==> src/rtl/obi_cache_cmd_queue.sv <==
// obi_cache_cmd_queue
//   OBI slave front end for the key/value cache controller. The master stages
//   value and key words, then writes a non-zero opcode. That write enqueues
//   {op, key, value} into a command FIFO. The controller takes commands from the
//   head of that FIFO. Its results are pushed into a response FIFO, which the
//   master inspects and pops through the POP word.
//
// Ports
//   clk, rst_n                   clock, async active-low reset
//   obi_req_i / obi_gnt_o        OBI A-channel handshake
//   obi_addr_i, obi_we_i,        byte address, write enable, write data
//   obi_wdata_i
//   obi_rvalid_o, obi_rready_i   OBI R-channel handshake
//   obi_rdata_o, obi_err_o       response data / error (qualified by rvalid)
//   cmd_valid_o / cmd_ready_i    head command handshake towards the controller
//   cmd_op_o, cmd_key_o,         head command fields
//   cmd_value_o
//   rsp_valid_i, rsp_succ_i,     one-cycle controller result
//   rsp_value_i
//
// Word map (NV value words, NK key words, C = NV+NK):
//   0..NV-1 value staging (RW), NV..C-1 key staging (RW), C op (WO),
//   C+1 status (RO), C+2..C+1+NV response head value (RO), C+2+NV POP (RO).
module obi_cache_cmd_queue #(
  parameter int DATA_WIDTH  = 32,
  parameter int KEY_WIDTH   = 32,
  parameter int VALUE_WIDTH = 64,
  parameter int OP_WIDTH    = 2,
  parameter int CMD_DEPTH   = 4,
  parameter int RSP_DEPTH   = 4
) (
  input  logic                   clk,
  input  logic                   rst_n,
  input  logic                   obi_req_i,
  output logic                   obi_gnt_o,
  input  logic [DATA_WIDTH-1:0]  obi_addr_i,
  input  logic                   obi_we_i,
  input  logic [DATA_WIDTH-1:0]  obi_wdata_i,
  output logic                   obi_rvalid_o,
  input  logic                   obi_rready_i,
  output logic [DATA_WIDTH-1:0]  obi_rdata_o,
  output logic                   obi_err_o,
  output logic                   cmd_valid_o,
  input  logic                   cmd_ready_i,
  output logic [OP_WIDTH-1:0]    cmd_op_o,
  output logic [KEY_WIDTH-1:0]   cmd_key_o,
  output logic [VALUE_WIDTH-1:0] cmd_value_o,
  input  logic                   rsp_valid_i,
  input  logic                   rsp_succ_i,
  input  logic [VALUE_WIDTH-1:0] rsp_value_i
);

  localparam int BYTE_SH = $clog2(DATA_WIDTH/8);
  localparam int NV      = VALUE_WIDTH/DATA_WIDTH;
  localparam int NK      = KEY_WIDTH/DATA_WIDTH;
  localparam int C       = NV + NK;
  localparam int W_OP    = C;
  localparam int W_STAT  = C + 1;
  localparam int W_RVAL  = C + 2;
  localparam int W_POP   = C + 2 + NV;
  localparam int SW      = $clog2(C);
  localparam int VIW     = (NV > 1) ? $clog2(NV) : 1;
  localparam int CPW     = $clog2(CMD_DEPTH);
  localparam int RPW     = $clog2(RSP_DEPTH);
  localparam int CCW     = CPW + 1;
  localparam int RCW     = RPW + 1;

  typedef struct packed {
    logic [OP_WIDTH-1:0]    op;
    logic [KEY_WIDTH-1:0]   key;
    logic [VALUE_WIDTH-1:0] value;
  } cmd_t;

  typedef struct packed {
    logic                   succ;
    logic [VALUE_WIDTH-1:0] value;
  } rsp_t;

  // staging words: [NV-1:0] value (word 0 = LSW), [C-1:NV] key
  logic [C-1:0][DATA_WIDTH-1:0] stage_q;

  cmd_t [CMD_DEPTH-1:0] cmd_mem;
  logic [CPW-1:0]       cmd_wr, cmd_rd;
  logic [CCW-1:0]       cmd_cnt;

  rsp_t [RSP_DEPTH-1:0] rsp_mem;
  logic [RPW-1:0]       rsp_wr, rsp_rd;
  logic [RCW-1:0]       rsp_cnt;
  logic [RCW-1:0]       inflight;

  logic                  rvalid_q, err_q;
  logic [DATA_WIDTH-1:0] rdata_q;

  // ---------------- decode ----------------
  logic [DATA_WIDTH-1:0] widx, rv_off;
  logic is_stage, is_op, is_stat, is_rval, is_pop, op_nz;

  assign widx     = obi_addr_i >> BYTE_SH;
  assign rv_off   = widx - DATA_WIDTH'(W_RVAL);
  assign is_stage = widx < DATA_WIDTH'(C);
  assign is_op    = widx == DATA_WIDTH'(W_OP);
  assign is_stat  = widx == DATA_WIDTH'(W_STAT);
  assign is_rval  = (widx >= DATA_WIDTH'(W_RVAL)) && (widx < DATA_WIDTH'(W_POP));
  assign is_pop   = widx == DATA_WIDTH'(W_POP);
  assign op_nz    = obi_wdata_i[OP_WIDTH-1:0] != '0;

  // ---------------- FIFO heads / issue ----------------
  cmd_t                         cmd_head;
  rsp_t                         rsp_head;
  logic [NV-1:0][DATA_WIDTH-1:0] rsp_head_words;
  logic                         cmd_empty, cmd_full, rsp_empty;
  logic [RCW:0]                 credit_used;
  logic                         cmd_issue, rsp_acc;

  assign cmd_head       = cmd_mem[cmd_rd];
  assign rsp_head       = rsp_mem[rsp_rd];
  assign rsp_head_words = rsp_head.value;
  assign cmd_empty      = cmd_cnt == '0;
  assign cmd_full       = cmd_cnt == CCW'(CMD_DEPTH);
  assign rsp_empty      = rsp_cnt == '0;

  // A command is only offered while a response slot is guaranteed for it,
  // which is what keeps the response FIFO from ever overflowing.
  assign credit_used = (RCW+1)'(rsp_cnt) + (RCW+1)'(inflight);
  assign cmd_valid_o = ~cmd_empty & (credit_used < (RCW+1)'(RSP_DEPTH));
  assign cmd_op_o    = cmd_head.op;
  assign cmd_key_o   = cmd_head.key;
  assign cmd_value_o = cmd_head.value;

  assign cmd_issue = cmd_valid_o & cmd_ready_i;
  // results with nothing outstanding are a controller protocol error: dropped
  assign rsp_acc   = rsp_valid_i & (inflight != '0);

  // ---------------- A-channel ----------------
  logic enq_req, cmd_block, r_stall;

  assign enq_req   = obi_we_i & is_op & op_nz;
  // a same-cycle controller pop frees a slot, so a full FIFO does not block then
  assign cmd_block = enq_req & cmd_full & ~cmd_issue;
  assign r_stall   = rvalid_q & ~obi_rready_i;
  assign obi_gnt_o = obi_req_i & ~r_stall & ~cmd_block;

  // access result, applied only when granted
  logic [DATA_WIDTH-1:0] acc_rdata;
  logic                  acc_err, do_stage_wr, do_enq, do_pop;

  always_comb begin
    acc_rdata   = '0;
    acc_err     = 1'b0;
    do_stage_wr = 1'b0;
    do_enq      = 1'b0;
    do_pop      = 1'b0;
    if (obi_we_i) begin
      if (is_stage)   do_stage_wr = 1'b1;
      else if (is_op) do_enq      = op_nz;   // op 0 is an OKAY no-op
      else            acc_err     = 1'b1;    // RO words and unmapped
    end else begin
      if (is_stage) begin
        acc_rdata = stage_q[widx[SW-1:0]];
      end else if (is_stat) begin
        acc_rdata = DATA_WIDTH'({rsp_cnt, cmd_cnt, inflight});
      end else if (is_rval) begin
        if (!rsp_empty) acc_rdata = rsp_head_words[rv_off[VIW-1:0]];
      end else if (is_pop) begin
        if (rsp_empty) begin
          acc_err = 1'b1;
        end else begin
          acc_rdata = DATA_WIDTH'({1'b1, rsp_head.succ});
          do_pop    = 1'b1;
        end
      end else begin
        acc_err = 1'b1;                      // op word read or unmapped
      end
    end
  end

  logic cmd_push, rsp_pop;
  assign cmd_push = obi_gnt_o & do_enq;
  assign rsp_pop  = obi_gnt_o & do_pop;

  // ---------------- R-channel ----------------
  always_ff @(posedge clk or negedge rst_n) begin
    if (!rst_n) begin
      rvalid_q <= 1'b0;
      rdata_q  <= '0;
      err_q    <= 1'b0;
    end else if (obi_gnt_o) begin
      rvalid_q <= 1'b1;
      rdata_q  <= acc_rdata;
      err_q    <= acc_err;
    end else if (obi_rready_i) begin
      rvalid_q <= 1'b0;
    end
  end

  assign obi_rvalid_o = rvalid_q;
  assign obi_rdata_o  = rdata_q;
  assign obi_err_o    = err_q;

  // ---------------- staging ----------------
  always_ff @(posedge clk or negedge rst_n) begin
    if (!rst_n)
      stage_q <= '0;
    else if (obi_gnt_o && do_stage_wr)
      stage_q[widx[SW-1:0]] <= obi_wdata_i;
  end

  // ---------------- command FIFO ----------------
  cmd_t new_cmd;
  assign new_cmd = '{op:    obi_wdata_i[OP_WIDTH-1:0],
                     key:   stage_q[C-1:NV],
                     value: stage_q[NV-1:0]};

  always_ff @(posedge clk or negedge rst_n) begin
    if (!rst_n) begin
      cmd_mem <= '0;
      cmd_wr  <= '0;
      cmd_rd  <= '0;
      cmd_cnt <= '0;
    end else begin
      if (cmd_push) begin
        cmd_mem[cmd_wr] <= new_cmd;
        cmd_wr          <= cmd_wr + 1'b1;
      end
      if (cmd_issue) cmd_rd <= cmd_rd + 1'b1;
      cmd_cnt <= cmd_cnt + CCW'(cmd_push) - CCW'(cmd_issue);
    end
  end

  // ---------------- in-flight counter ----------------
  always_ff @(posedge clk or negedge rst_n) begin
    if (!rst_n)
      inflight <= '0;
    else if (cmd_issue && !rsp_acc)
      inflight <= inflight + 1'b1;
    else if (!cmd_issue && rsp_acc)
      inflight <= inflight - 1'b1;
  end

  // ---------------- response FIFO ----------------
  always_ff @(posedge clk or negedge rst_n) begin
    if (!rst_n) begin
      rsp_mem <= '0;
      rsp_wr  <= '0;
      rsp_rd  <= '0;
      rsp_cnt <= '0;
    end else begin
      if (rsp_acc) begin
        rsp_mem[rsp_wr] <= '{succ: rsp_succ_i, value: rsp_value_i};
        rsp_wr          <= rsp_wr + 1'b1;
      end
      if (rsp_pop) rsp_rd <= rsp_rd + 1'b1;
      rsp_cnt <= rsp_cnt + RCW'(rsp_acc) - RCW'(rsp_pop);
    end
  end

endmodule

==> config.mk <==
export PLATFORM = asap7
export DESIGN_NAME = obi_cache_cmd_queue
export DESIGN_NICKNAME = d
export VERILOG_FILES = /design/src/rtl/obi_cache_cmd_queue.sv
export SDC_FILE = /design/constraint.sdc
export NUM_CORES = 1
export LEC_CHECK = 0
export ABC_CLOCK_PERIOD_IN_PS = 440
export BUFFER_PORTS_ARGS = -buffer_cell BUFx2_ASAP7_75t_R
export CAP_MARGIN = 30
export CORE_ASPECT_RATIO = 1.1
export CORE_UTILIZATION = 50
export CORNER = TC
export DETAILED_ROUTE_END_ITERATION = 10
export PLACE_DENSITY_LB_ADDON = 0.2
export RECOVER_POWER = 25
export SYNTH_ARGS = -nofsm -noshare
export SYNTH_HDL_FRONTEND = slang
export SYNTH_SLANG_ARGS = --single-unit
==> constraint.sdc <==
# times in ps, capacitances in fF
create_clock -name clk -period 440 [get_ports clk]
set_clock_uncertainty 20 [all_clocks]
set_input_delay 22 -clock clk [delete_from_list [all_inputs] [get_ports clk]]
set_output_delay 22 -clock clk [all_outputs]
set_load 1 [all_outputs]
# After elaboration in Yosys (flattened, before gate mapping)
# Index checks and enable logic that the tools add are counted.
# classes
n_addsub	12
mul	0
div	0
order_cmp	13
n_eq_ne	4
shifts	0
n_mux	47
n_bitwise	17
reduce_logical	15
# op_table
operator	count
$bwmux 392	1
$mux 32	9
$bwmux 260	1
$bmux 98 s2	1
$demux 98 s2	1
$mux 98	2
$bmux 65 s2	1
$demux 65 s2	1
$mux 65	2
$bwmux 96	1
$bmux 32 s2	1
$demux 32 s2	1
$eq 30x3->1 const B	2
$eq 30x2->1 const B	1
$ge 30x3->1 const B	1
$lt 30x2->1 const B	1
$lt 30x3->1 const B	1
$mux 1	21
$lt 2x3->1 const B	5
$and 1x1->1	12
$add 2x1->2 const B	4
$logic_and 1x1->1	7
$add 3x1->3	2
$ge 2x1->1 const B	3
other kinds (15)	26
# word_totals
regBits	799
latch_bits	0
ram_bits	0
rom_bits	0
input_bits	136
output_inout_bits	134
word_cells	141
n_memories	0

# Logic depth before layout (Yosys ltp)
# Gate-level depths: netlist (run 1).
# logic_depth
ltp_word	11
mapped_depth	10

# Least setup slack after synthesis (run 1)
# OpenSTA, ideal clock, no wires.
# synth_path
path_kind	input to register
from	input obi_addr_i[10]
to	register rsp_cnt[2]
arrival_time_ps	326.4
slack_ps	74.7
path_stages	10
path_cell_list	OR4x1 -> NOR2x1 -> AND3x1 -> BUFx2 -> BUFx2 -> AND5x1 -> INVx1 -> FAx1 -> XNOR2x2 -> XNOR2x2
# synth_via
elab_chain_len	9
# synth_rtl
element	line_no	rtl
from (decl)	36	input logic [DATA_WIDTH-1:0] obi_addr_i,
parallel branches: the longest is 7 deep, another holds $ge 30x3->1	-	
$and 1x1->1 (*)	179	assign rsp_pop = obi_gnt_o & do_pop;
$sub 3x1->3 (*)	253	rsp_cnt <= rsp_cnt + RCW'(rsp_acc) - RCW'(rsp_pop);
to (signal assigned)	253	
to (decl)	88	logic [RCW-1:0] rsp_cnt;
# Every way passes the cells marked *.
# A chain may end at the register's enable or synchronous reset.

# Worst setup path in the final report (run 1)
# layout_path
from	register cmd_rd[0]
to	output cmd_value_o[58]
# layout_via
elab_chain_len	2
# layout_rtl
element	line_no	rtl
from (decl)	83	logic [CPW-1:0] cmd_wr, cmd_rd;
from (signal assigned)	225	if (cmd_issue) cmd_rd <= cmd_rd + 1'b1;
$bmux 98 s2	115	assign cmd_head = cmd_mem[cmd_rd];
$mux 98 (implied by the code)	115	
to (decl)	47	output logic [VALUE_WIDTH-1:0] cmd_value_o,
# Every way passes these cells. The select of a mux whose other input is x is not followed.

==> results of run 1 <==
==> metrics by stage <==
stage,setup WS (ps),setup TNS [ps],utilization [%],power [mW]
floorplan,74.7,0,-,4.66
global placement,34.2,0,54.6,5.27
detailed placement,31.2,0,54.6,5.29
CTS,2.03,0,60.2,7.07
global route,-2.91,-8.31,60.4,7.37
finish,-16.8,-113,60.4,7.15
==> state kept, by name, indices dropped and copies added, names as in the netlist <==
name / count
cmd_cnt: 3
cmd_mem: 392
cmd_rd: 2
cmd_wr: 2
inflight: 3
new_cmd: 96
obi_err_o: 1
obi_rdata_o: 32
obi_rvalid_o: 1
rsp_cnt: 3
rsp_mem: 260
rsp_rd: 2
rsp_wr: 2
==> worst register-to-register path, delay by kind of cell, from the launching register on <==
family          cells  stage delay [ps]
compound gates      1               30
buf+inv             4              102
flops               1               66
simple gates        4              221
==> logic make-up after synthesis <==
family,Yosys count,synth area share (%)
buffers and inverters,778,8.17
other,1,0.00725
flip-flops,799,50.2
XOR/XNOR,17,0.452
AO/OA/AOI/OAI,1432,23.6
adder cells (fa/ha/maj),1,0.0338
AND/OR/NAND/NOR,1194,17.6
==> worst max path at each step <==
stage | end | startpoint | cells past startpoint
5_1_grt | rsp_mem[122]$_DFFE_PN0P_ | inflight[1]$_DFFE_PN0P_ | 9
3_5_place_dp | cmd_mem[26]$_DFFE_PN0P_ | obi_addr_i[5] | 9
4_1_cts | cmd_key_o[31] | cmd_rd[0]$_DFFE_PN0P_ | 6
2_1_floorplan | rsp_cnt[2]$_DFF_PN0_ | obi_addr_i[10] | 10
6_report | cmd_value_o[58] | cmd_rd[0]$_DFFE_PN0P_ | 7
3_3_place_gp | cmd_mem[29]$_DFFE_PN0P_ | obi_addr_i[5] | 9
==> layout by cell type, fill, tap and decap left out, drive strengths merged <==
cell type	instances
AOI22	1
AO21	658
AO211	1
INV	453
OA211	226
TIEHI	799
BUF	1124
FA	1
AND2	77
NOR2	324
AND4	98
XNOR2	15
DFFASRHQN	799
CKINVDC	2
AND5	2
AND3	11
OA21	437
OR2	41
AO221	8
OAI21	35
AOI21	8
XOR2	2
OR3	10
AO22	24
AO32	33
NAND2	615
AOI211	1
OR5	4
OR4	12
==> power breakdown <==
group	leakage (nW)	switching, mW	total [mW]	internal [mW]
logic	409	1.46	3.03	1.57
clock network	28.0	0.779	1.60	0.825
registers	141	0.254	2.51	2.26
==> layer usage <==
layer  share of wire [%]  vias up  track usage, %  wire (um)
M1                     -    16300               -          -
M2                    32    25800            31.0       5100
M3                    53     3409            30.4       8450
M4                    12      301            3.08       1980
M5                   2.6        4            2.42        415
M6                     0        4               0          0
M7                 0.031        -               0          5
==> area by class of cell <==
class                      count  area [sq um]
clock buffer                  66          17.1
clock inverter                14          1.75
fill                        6347           475
inverter                     441          19.4
multi-input combinational   2644           252
sequential                   799           303
tap                          336          9.80
tie                          799          34.9
timing repair buffer        1058          85.2
==> what timing repair did <==
item,4_1_cts,5_1_grt
endpoints found under the setup margin,13,72
setup buffers,4,9
gates cloned,0,8
hold buffers,652,2
hold endpoints to repair,752,3
pin swaps,1,5
==> impl.org, run 1 <==
** Final layout
- Layout Cell Area excl Fill :: 723 sq um
- For this run, the number of standard cells in the final layout without fillers is 6157.
- Area added between synthesis and finish :: 19.7%
- The post-route netlist has 33.5% of its cells at a drive strength greater than 1.
- Number of antenna repair diodes :: 0
- At the end of the flow, the number of nets in the layout was 5924.

** Synthesis
- Syn Area/Cell :: 0.143 sq um
- Area share of the leading cell type in the synthesized netlist :: 50.2%
- After synthesis, the share of flip-flops with an asynchronous set or reset is 100%.
- Area leader, netlist :: DFFASRHQNx1_ASAP7_75t_R
- Cells taking the most area after synthesis :: DFFASRHQNx1_ASAP7_75t_R, AO21x1_ASAP7_75t_R, NAND2x1_ASAP7_75t_R
- Most frequent cell after synthesis :: DFFASRHQNx1_ASAP7_75t_R
- Mapped cell area :: 604 sq um
- By count the netlist is led by DFFASRHQNx1_ASAP7_75t_R, AO21x1_ASAP7_75t_R, NAND2x1_ASAP7_75t_R.
- For this run, the number of Yosys warnings is 1.
- The share of the Yosys chip area taken by registers is 50.2%.
- After synthesis, the netlist uses 33 different library cells.
- Among all flip-flop cells after synthesis, the most frequent one is DFFASRHQNx1_ASAP7_75t_R.
- In this run, synthesis produced a sequential element count of 799.
- Count of mapped cells out of synthesis :: 4222

** Critical path
- Crit path cell chain :: BUFx3 > BUFx6f > BUFx10 > NAND2x1 > OA211x2 > AO21x1 > BUFx2
- CP max stage delay :: 66 ps
- Capturing point of the worst reg2reg path :: rsp_mem[119]$_DFFE_PN0P_
- In this run the register-to-register setup slack is -6 ps.
- The worst setup path is launched from a flop.
- Endpoint type of the worst setup path :: primary output
- Family of cells with the greatest summed delay on the critical path :: buffers and inverters
- Type of the worst setup path :: reg -> out
- For the worst flop-to-flop path, the logic depth is 9.
- On the critical path, the stage with the largest delay is an instance of DFFASRHQNx1_ASAP7_75t_R.
- At the worst endpoint, the required time is 398 ps.
- In this run the critical register-to-register path is launched from inflight[1]$_DFFE_PN0P_.
- Worst Path Buf+Inv :: 4
- CP arrival :: 415 ps
- Maximum fanout encountered on the critical timing path :: 62

** Global route
- Global routing consumed, over all layers together, 13.7% of the routing resources.
- Vias in the first global route :: 39.9k
- Entering global routing, the biggest net connects 129 pins.
- For this run the aggregate overflow at the end of global routing stands at 0.
- First-pass GRT wire length :: 23200 um

** Outcome
- Failing checks :: slew limit, setup timing
- The run finished, with violations left.

** Clock network
- Insertion delay of the later-clocked pin in the worst-skew pair :: 106 ps
- No sink is reached through more buffers than the 3 on the longest clock path.
- Register clock-pin slew on the reported worst setup and hold paths :: 19 ps
- TritonCTS buffer count :: 44
- CTS tree :: done
- Depth of the CTS H-tree :: 2
- The tree is rooted in a BUFx8_ASAP7_75t_R.
- The clock net in this run drives a total of 799 sinks.

** Drt
- Dividing the detail-routed wire length by the instance count gives 2.59 um.
- In the routed design, unresolved DRC markers number 0.
- In the routed layout, each cell is associated on average with a via count of 7.44.
- Number of nets still failing antenna checks after routing :: 0
- The pre-antenna-repair detailed-routing pass consisted of 4 iterations.
- In this run, the number of DRC markers left after iteration 0 of detailed routing was 1451.
- Vias after detailed routing :: 45.8k
- Detailed-route wire length :: 16000 um

** Timing
- Minimum clock period after layout :: 457 ps
- Setup violations, final :: 12
- PnR worst setup slack :: -16.8 ps
- Transition time of the tightest slew-check pin :: 408 ps
- Setup repair after global routing missed its margin :: true
- Maximum clock frequency :: 2190 MHz
- Headroom to the max-slew limit :: -27.4%
- Hold violation total from the final report :: 0
- Final critical-path share of the clock period :: 104%
- The max-slew violation count was 335.
- Worst hold slack after final layout :: 4.12 ps

** Power and ir drop
- Peak supply drop :: 4.66 mV
- Pwr per Cell Area :: 9890 mW/mm^2
- Static leakage :: 578 nW

** Worst hold path
- Launch instance of the worst min-delay path :: rsp_value_i[52]
- The tightest min-delay check is of the in -> reg type.
- The worst hold path terminates at rsp_mem[182]$_DFFE_PN0P_.
- Along the worst hold path, the cell count comes to 7.

** Floorplan
- The die is 38.4 um tall.
- The initial utilization of the core area, before any placement, comes to 50.4%.
- The core region is 0.00120 sq mm.
- The floorplan has 134 rows.
- Die Span X :: 35.1 um
- Area enclosed by the die boundary :: 0.00135 sq mm
- In this run the count of I/O pins placed on the die edge is 270.

** Placement
- During placement, the flow inserted port buffers numbering 267.
- Placed cell area :: 653 sq um
- Once detailed placement completed, the half-perimeter wirelength came to 10200 um.
- At the end of routability-driven placement, the weighted congestion stood at 0.599.
- After detailed placement, the design holds a cell count of 5402.

** Run
- The tool flagged a number of max-cap violations equal to 0.
Note: power is estimated with default switching activity, not from simulation.
==> inputs of run 2 (changes only) <==
ABC_CLOCK_PERIOD_IN_PS = 410   (was 440)
BUFFER_PORTS_ARGS = unset   (was -buffer_cell BUFx2_ASAP7_75t_R)
CORE_ASPECT_RATIO = 1.2   (was 1.1)
DONT_BUFFER_PORTS = 1   (was unset)
clock period = 410 ps   (was 440 ps; I/O delays follow)
==> impl.org, run 2 (synthesis gave the netlist of run 1 again) <==
** Clock network
- The clock sink count came to 799 (unchanged).
- Register clock-pin slew on the reported worst setup and hold paths :: 19 ps (about the same)
- TritonCTS buffer count :: 43 (-2.3%)
- The clock insertion delay at the later pin of the skew report is 108 ps (+2 ps).
- The worst-case clock buffer depth was 3 (unchanged).
- Depth of the CTS H-tree :: 2 (unchanged)
- CTS tree :: done
- Library cell used as clock root buffer :: BUFx8_ASAP7_75t_R

** Power and ir drop
- The power spent charging and discharging nets is 2.64 mW (+5.9%).
- The total power consumption of the routed design came to 7.58 mW (+6.0%).
- Pwr per Cell Area :: 10400 mW/mm^2 (+5.2%)
- The combinational power share was 41.3% (-1.1 points).
- The peak ir drop on the vdd network came to 5.55 mV (+19%).
- The share of power burned in the clock network came to 23.0% (+0.6 points).
- Static leakage :: 594 nW (+2.8%)
- Sequential Power Share :: 35.7% (+0.5 points)
- The switching share of total power came to 34.8% (-0.044 points).
- Internal Power :: 4.94 mW (+6.1%)

** Final layout
- Compared with the post-synthesis result, the final layout area differs by 20.7%.
- Top library cells by usage in the layout, fill and taps aside :: BUFx2_ASAP7_75t_R, DFFASRHQNx1_ASAP7_75t_R, TIEHIx1_ASAP7_75t_R
- Share of layout cells above drive strength 1 :: 33.6% (+0.097 points)
- The number of flip-flops under the largest register name came to 392 (unchanged).
- The net total in the final layout was 5927 (+0.051%).
- The number of diodes added for antenna fixing came to 0 (unchanged).
- Leaving out fill and tap cells, the most frequent cell in the layout is BUFx2_ASAP7_75t_R.
- Ranked by flip-flop count, first place goes to cmd_mem.

** Placement
- The final weighted congestion in routability-driven placement came to 0.606 (+1.1%).
- Quantity of I/O buffers inserted on ports :: 0 (-100%)
- Worst setup timing slack at the placement stage :: 38.1 ps (+6.85 ps)
- The placed wire-length estimate after detailed placement was 10400 um (+1.9%).

** Outcome
- The checks that failed: slew limit.
- Result of the run :: finished with violations

** Global route
- First-pass GRT wire length :: 23800 um (+2.3%)
- Largest net degree at the start of global routing :: 114 (-12%)
- Total routing usage reported by global routing :: 14.0% (+0.28 points)
- Vias in the first global route :: 39.8k (-0.31%)
- Final global-route overflow total :: 0 (unchanged)

** Critical path
- Category of the worst setup path launch point :: flop
- Reg2Reg Launch Point :: obi_rvalid_o$_DFFE_PN0P_
- R2R setup slack :: 5 ps (+11 ps)
- Endpoint type of the worst setup path :: flop
- The highest net fanout along the worst path came to 26 (-58%).
- The worst endpoint required time is 474 ps (+76 ps).
- CP arrival :: 469 ps (+54 ps)
- The critical path in this run is classified as reg -> reg.
- Capturing point of the worst reg2reg path :: new_cmd[84]$_DFFE_PN0P_
- The path depth of the worst reg2reg path was 11 (+2).

** Floorplan
- Overall die height :: 40.1 um (+4.2%)
- The area of the core came to 0.00120 sq mm (-0.12%).
- The effective utilization at floorplan came to 50.5% (+0.063 points).
- Row count :: 140 (+4.5%)
- The number of top-level design ports is 270 (unchanged).
- Area enclosed by the die boundary :: 0.00135 sq mm (about the same)
- The horizontal extent of the die came to 33.7 um (-4.0%).

** Drt
- The number of search-and-repair iterations in the first detailed-routing pass is 4 (unchanged).
- The total vias in the final route came to 46.1k (+0.69%).
- Vias per cell :: 7.47 (+0.38%)
- The post-detailed-route wirelength per cell came to 2.68 um (+3.3%).
- The post-route DRC violation count came to 0 (unchanged).
- The count of routing violations after the opening detailed-route iteration came to 1226 (-16%).
- Number of nets still failing antenna checks after routing :: 0 (unchanged)
- Detailed-route wire length :: 16500 um (+3.6%)

** Timing
- Minimum clock period after layout :: 405 ps
- The remaining max-slew budget at the tightest pin was -25.2% (+2.2 points).
- Transition time of the tightest slew-check pin :: 401 ps (-7.00 ps)
- Worst hold slack after final layout :: 7.81 ps (+3.69 ps)
- The max-slew violation count is 254 (-24%).
- The count of final hold-check violations came to 0 (unchanged).
- The total of endpoints with negative setup slack in the final report was 0 (-12).
- PnR worst setup slack :: 5.20 ps (+22.0 ps)
- Derived from the worst setup path, the maximum achievable clock frequency is 2470 MHz.
- Final critical-path share of the clock period :: 98.7%

** Worst hold path
- For hold timing, the worst endpoint is rsp_mem[44]$_DFFE_PN0P_.
- The number of cells on the worst hold path is 7 (unchanged).
- In this run the most critical hold path is launched from rsp_value_i[44].
- Hold WC Path Type :: in -> reg

** Run
- Max capacitance violation total :: 0 (unchanged)
-- run 2: repair_timing --
action / in CTS / in global routing
setup endpoints to repair: 69 / 155
endpoints found under the hold margin: 1081 / 1
hold buffers: 879 / 1
pin swaps: 2 / 8
gates cloned: 1 / 18
setup buffers: 5 / 18
-- run 2: metrics by stage --
step / cell area [sq um] / util [%] / cells / setup TNS (ps)
4_1_cts: 721 / 60.3 / 6139 / -175
2_1_floorplan: 639 / - / 5020 / 0
3_3_place_gp: 637 / 53.3 / 5174 / 0
5_1_grt: 728 / 60.9 / 6176 / -13.6
3_5_place_dp: 637 / 53.3 / 5174 / 0
6_report: 728 / 60.9 / 6176 / 0
-- run 2: final cells by class --
| cell class | instances | area, sq um |
|---|---|---|
| Multi-Input combinational cell | 2644 | 252 |
| Tap cell | 351 | 10.2 |
| Inverter | 441 | 19.3 |
| Clock inverter | 14 | 1.62 |
| Fill cell | 6121 | 468 |
| Tie cell | 799 | 34.9 |
| Sequential cell | 799 | 303 |
| Timing Repair Buffer | 1062 | 90.1 |
| Clock buffer | 66 | 17.4 |
-- run 2: layer usage --
layer  vias up  GRT usage (%)  share of wire (%)  wire length, um
M5          20           2.84                3.2              525
M6           4          0.108               0.16               26
M7           -              0              0.018                3
M2       25600           30.7                 31             5050
M1       16300              -                  -                -
M4         357           5.33                 15             2540
M3        3823           29.7                 51             8400
-- run 2: worst max-delay path, stage by stage, from the launching register on --
cell	delay, ps
DFFASRHQNx1_ASAP7_75t_R	78
OA21x2_ASAP7_75t_R	36
BUFx2_ASAP7_75t_R	28
OAI21x1_ASAP7_75t_R	19
INVx2_ASAP7_75t_R	19
BUFx2_ASAP7_75t_R	22
BUFx3_ASAP7_75t_R	23
BUFx8_ASAP7_75t_R	35
AND4x1_ASAP7_75t_R	37
BUFx2_ASAP7_75t_R	20
AO21x1_ASAP7_75t_R	15
BUFx2_ASAP7_75t_R	18
-- run 2: worst max-delay path by stage --
stage | start | cells past startpoint | end | slack (ps)
after floorplan | obi_addr_i[10] | 10 | rsp_cnt[2]$_DFF_PN0_ | 46
after global placement | inflight[0]$_DFFE_PN0P_ | 7 | rsp_mem[143]$_DFFE_PN0P_ | 31
after detailed placement | inflight[0]$_DFFE_PN0P_ | 7 | rsp_mem[140]$_DFFE_PN0P_ | 38
after CTS | cmd_rd[0]$_DFFE_PN0P_ | 5 | cmd_value_o[15] | -7
after global routing | cmd_rd[0]$_DFFE_PN0P_ | 5 | cmd_value_o[53] | -3
final | obi_rvalid_o$_DFFE_PN0P_ | 11 | new_cmd[84]$_DFFE_PN0P_ | 5
-- run 2: power groups by stage --
| stage | clock, mW | combinational (mW) | sequential [mW] |
|---|---|---|---|
| after floorplan | 0 | 2.28 | 2.72 |
| after global placement | 0 | 2.62 | 2.74 |
| after detailed placement | 0 | 2.64 | 2.75 |
| after CTS | 1.74 | 2.93 | 2.70 |
| after global routing | 1.81 | 3.27 | 2.72 |
| final | 1.75 | 3.13 | 2.70 |
==> inputs of run 3 (changes only) <==
ABC_CLOCK_PERIOD_IN_PS = 515   (was 410)
clock period = 515 ps   (was 410 ps; I/O delays follow)
==> impl.org, run 3 (synthesis gave the netlist of run 1 again) <==
** Outcome
- The flow ran to the end, but the final reports show violations.
- The final reports fail on capacitance limit, slew limit.

** Critical path
- R2R setup slack :: 32 ps (+27 ps)
- Number of cell instances on the worst register-to-register path :: 8 (-3)
- The arrival time at the worst endpoint was 540 ps (+71 ps).
- The worst setup path is launched from a flop.
- The number of buffers and inverters on the critical path is 2 (-5).
- Family of cells with the greatest summed delay on the critical path :: simple AND/OR/NAND/NOR gates
- Walking the worst path, the cells encountered are AO211x2 > AND3x1 > OAI21x1 > BUFx2 > OR3x1 > BUFx6f > NAND2x1 > OA21x2.
- Data required time at the worst endpoint :: 572 ps (+98 ps)
- The largest individual stage delay along the critical path comes from the cell DFFASRHQNx1_ASAP7_75t_R.
- Number of cells on the critical path :: 8 (-3)
- CP max stage delay :: 89 ps (+11 ps)
- Type of the worst setup path :: reg -> reg
- Capturing point of the worst reg2reg path :: cmd_mem[133]$_DFFE_PN0P_
- Endpoint type of the worst setup path :: flop
- The highest net fanout along the worst path is 83 (+220%).
- Reg2Reg Launch Point :: rsp_cnt[1]$_DFF_PN0_

** Drt
- The remaining number of nets flagged by the antenna check after routing came to 0 (unchanged).
- Routed len/inst :: 2.63 um (-1.7%)
- The count of routing violations after the opening detailed-route iteration was 1168 (-4.7%).
- The post-route DRC violation count was 0 (unchanged).
- Vias per cell :: 7.45 (-0.23%)
- The routed length on M3 is 8130 um (-3.2%).
- Drt first pass iters :: 4 (unchanged)
- Vias after detailed routing :: 45.0k (-2.3%)
- The sum of routed wire length over all layers is 15900 um (-3.7%).
- The M4 wire length came to 2450 um (-3.7%).
- Wire length on M2 :: 4940 um (-2.2%)

** Placement
- Final HPWL from detailed placement :: 10100 um (-3.2%)
- Placed cell area :: 630 sq um (-1.2%)
- The final weighted congestion in routability-driven placement is 0.591 (-2.4%).
- The port buffer count is 0 (unchanged).

** Clock network
- TritonCTS built the clock tree.
- The number of H-tree branching levels is 2 (unchanged).
- The clock insertion delay at the later pin of the skew report is 105 ps (-3 ps).
- TritonCTS buffer count :: 43 (unchanged)
- Register clock-pin slew on the reported worst setup and hold paths :: 18 ps (about the same)
- Hold bufs inserted after CTS :: 846 (-3.8%)
- The worst-case clock buffer depth is 3 (unchanged).
- The cell sitting at the root of the clock tree is a BUFx8_ASAP7_75t_R.
- The number of buffers inserted by post-CTS setup repair came to 0 (-5).
- CTS Sinks :: 799 (unchanged)

** Run
- Max capacitance violation total :: 2 (+2)

** Timing
- The count of final hold-check violations is 0 (unchanged).
- Max Transition Viols Final :: 618 (+140%)
- Setup repair after global routing left no endpoint under its margin.
- The slew at the pin closest to its max-slew limit came to 607 ps (+206 ps).
- Headroom to the max-slew limit :: -89.7% (-64 points)
- Fin Setup TNS :: 0 ps (unchanged)
- The fraction of the cycle the final worst path needs is 93.7% (-5.0 points).
- Maximum clock frequency :: 2070 MHz (-16%)
- Setup violations, final :: 0 (unchanged)
- Minimum clock period after layout :: 483 ps (+77.8 ps)

** Global route
- First-pass GRT wire length :: 23500 um (-1.2%)
- Vias in the first global route :: 39.2k (-1.5%)
- Largest net degree at the start of global routing :: 135 (+18%)
- Final global-route overflow total :: 0 (unchanged)
- Total routing usage reported by global routing :: 13.8% (-0.22 points)

** Final layout
- Largest register FFs :: 392 (unchanged)
- Fill cell instance count of the final layout :: 6261 (+2.3%)
- Area added between synthesis and finish :: 17.5%
- Most common cell after layout, fill and taps aside :: BUFx2_ASAP7_75t_R
- The area taken by flip-flops and latches came to 303 sq um (unchanged).
- The final design instance area without fill is 709 sq um (-2.6%).
- Post-Route Utilization :: 59.3% (-1.6 points)
- Share of layout cells above drive strength 1 :: 31.9% (-1.7 points)
- cmd_mem holds more flip-flops than any other register.
- The net total in the final layout came to 5800 (-2.1%).
- Multi-input logic area :: 251 sq um (-0.17%)
- Number of antenna repair diodes :: 0 (unchanged)
- The top cell types in the final layout, fill and taps aside, are BUFx2_ASAP7_75t_R, DFFASRHQNx1_ASAP7_75t_R, TIEHIx1_ASAP7_75t_R.

** Worst hold path
- The number of cells on the worst hold path came to 5 (-2).
- The tightest min-delay check is of the in -> reg type.
- Launch instance of the worst min-delay path :: obi_addr_i[16]
- The worst hold path terminates at obi_rdata_o[9]$_DFFE_PN0P_.

** Power and ir drop
- Total Power Consumption :: 5.91 mW (-22%)
- Pwr per Cell Area :: 8340 mW/mm^2 (-20%)
- Static leakage :: 560 nW (-5.8%)
- The peak ir drop on the vdd network came to 5.37 mV (-3.2%).

** Floorplan
- Ports placed on the boundary :: 270 (unchanged)
- Row count :: 140 (unchanged)
- Overall die height :: 40.1 um (unchanged)
- The effective utilization at floorplan was 50.5% (unchanged).
- The area of the die is 0.00135 sq mm (unchanged).
- The area of the core is 0.00120 sq mm (unchanged).
- The horizontal extent of the die came to 33.7 um (unchanged).
[run 3: cell count changes in the layout (fill, tap and decap cells not counted), moves of 4 or more]
| cell | before | now |
|---|---|---|
| BUFx16f_ASAP7_75t_R | 47 | 40 |
| BUFx8_ASAP7_75t_R | 22 | 18 |
| BUFx3_ASAP7_75t_R | 81 | 46 |
| BUFx6f_ASAP7_75t_R | 60 | 28 |
| BUFx12f_ASAP7_75t_R | 12 | 0 |
| BUFx2_ASAP7_75t_R | 887 | 857 |
| BUFx24_ASAP7_75t_R | 5 | 1 |
[run 3: per-layer routing]
metal  track usage (%)  vias to the layer above
M5                2.39                        6
M6                   0                        2
M2                30.6                    25200
M7                   0                        -
M3                29.3                     3573
M1                   -                    16000
M4                5.26                      273
[run 3: final cells by class]
class,instances,share of cell area [%]
inverter,441,2.73
tap,351,1.44
multi-input combinational,2644,35.4
tie,799,4.93
sequential,799,42.7
clock inverter,11,0.134
timing repair buffer,935,10.2
clock buffer,68,2.48
[run 3: through the flow]
stage	worst slack [ps]	hold slack, ps	std cells
floorplan	146	-15.4	5020
global placement	87.5	3.41	5122
detailed placement	89.7	3.42	5122
CTS	66.0	0.136	6047
global route	30.7	1.72	6048
finish	32.4	7.87	6048
[run 3: tightest hold or removal path, cell delays in order]
cell,delay [ps]
OR4x1_ASAP7_75t_R,18
NOR2x1_ASAP7_75t_R,18
AND3x1_ASAP7_75t_R,34
AO32x1_ASAP7_75t_R,29
AO22x1_ASAP7_75t_R,19
[run 3: worst max path at each step]
stage                                 start                       end  slack, ps
floorplan                    obi_addr_i[10]      rsp_cnt[2]$_DFF_PN0_        146
finish                 rsp_cnt[1]$_DFF_PN0_  cmd_mem[133]$_DFFE_PN0P_         32
CTS                   cmd_rd[1]$_DFFE_PN0P_           cmd_value_o[19]         66
global placement              obi_addr_i[2]   cmd_mem[60]$_DFFE_PN0P_         87
global route        inflight[0]$_DFFE_PN0P_  cmd_mem[132]$_DFFE_PN0P_         31
detailed placement  inflight[0]$_DFFE_PN0P_  cmd_mem[323]$_DFFE_PN0P_         90
[run 3: power breakdown]
| part | internal (mW) | switching (mW) |
|---|---|---|
| Combinational | 1.20 | 1.17 |
| Sequential | 1.93 | 0.231 |
| Clock | 0.721 | 0.655 |
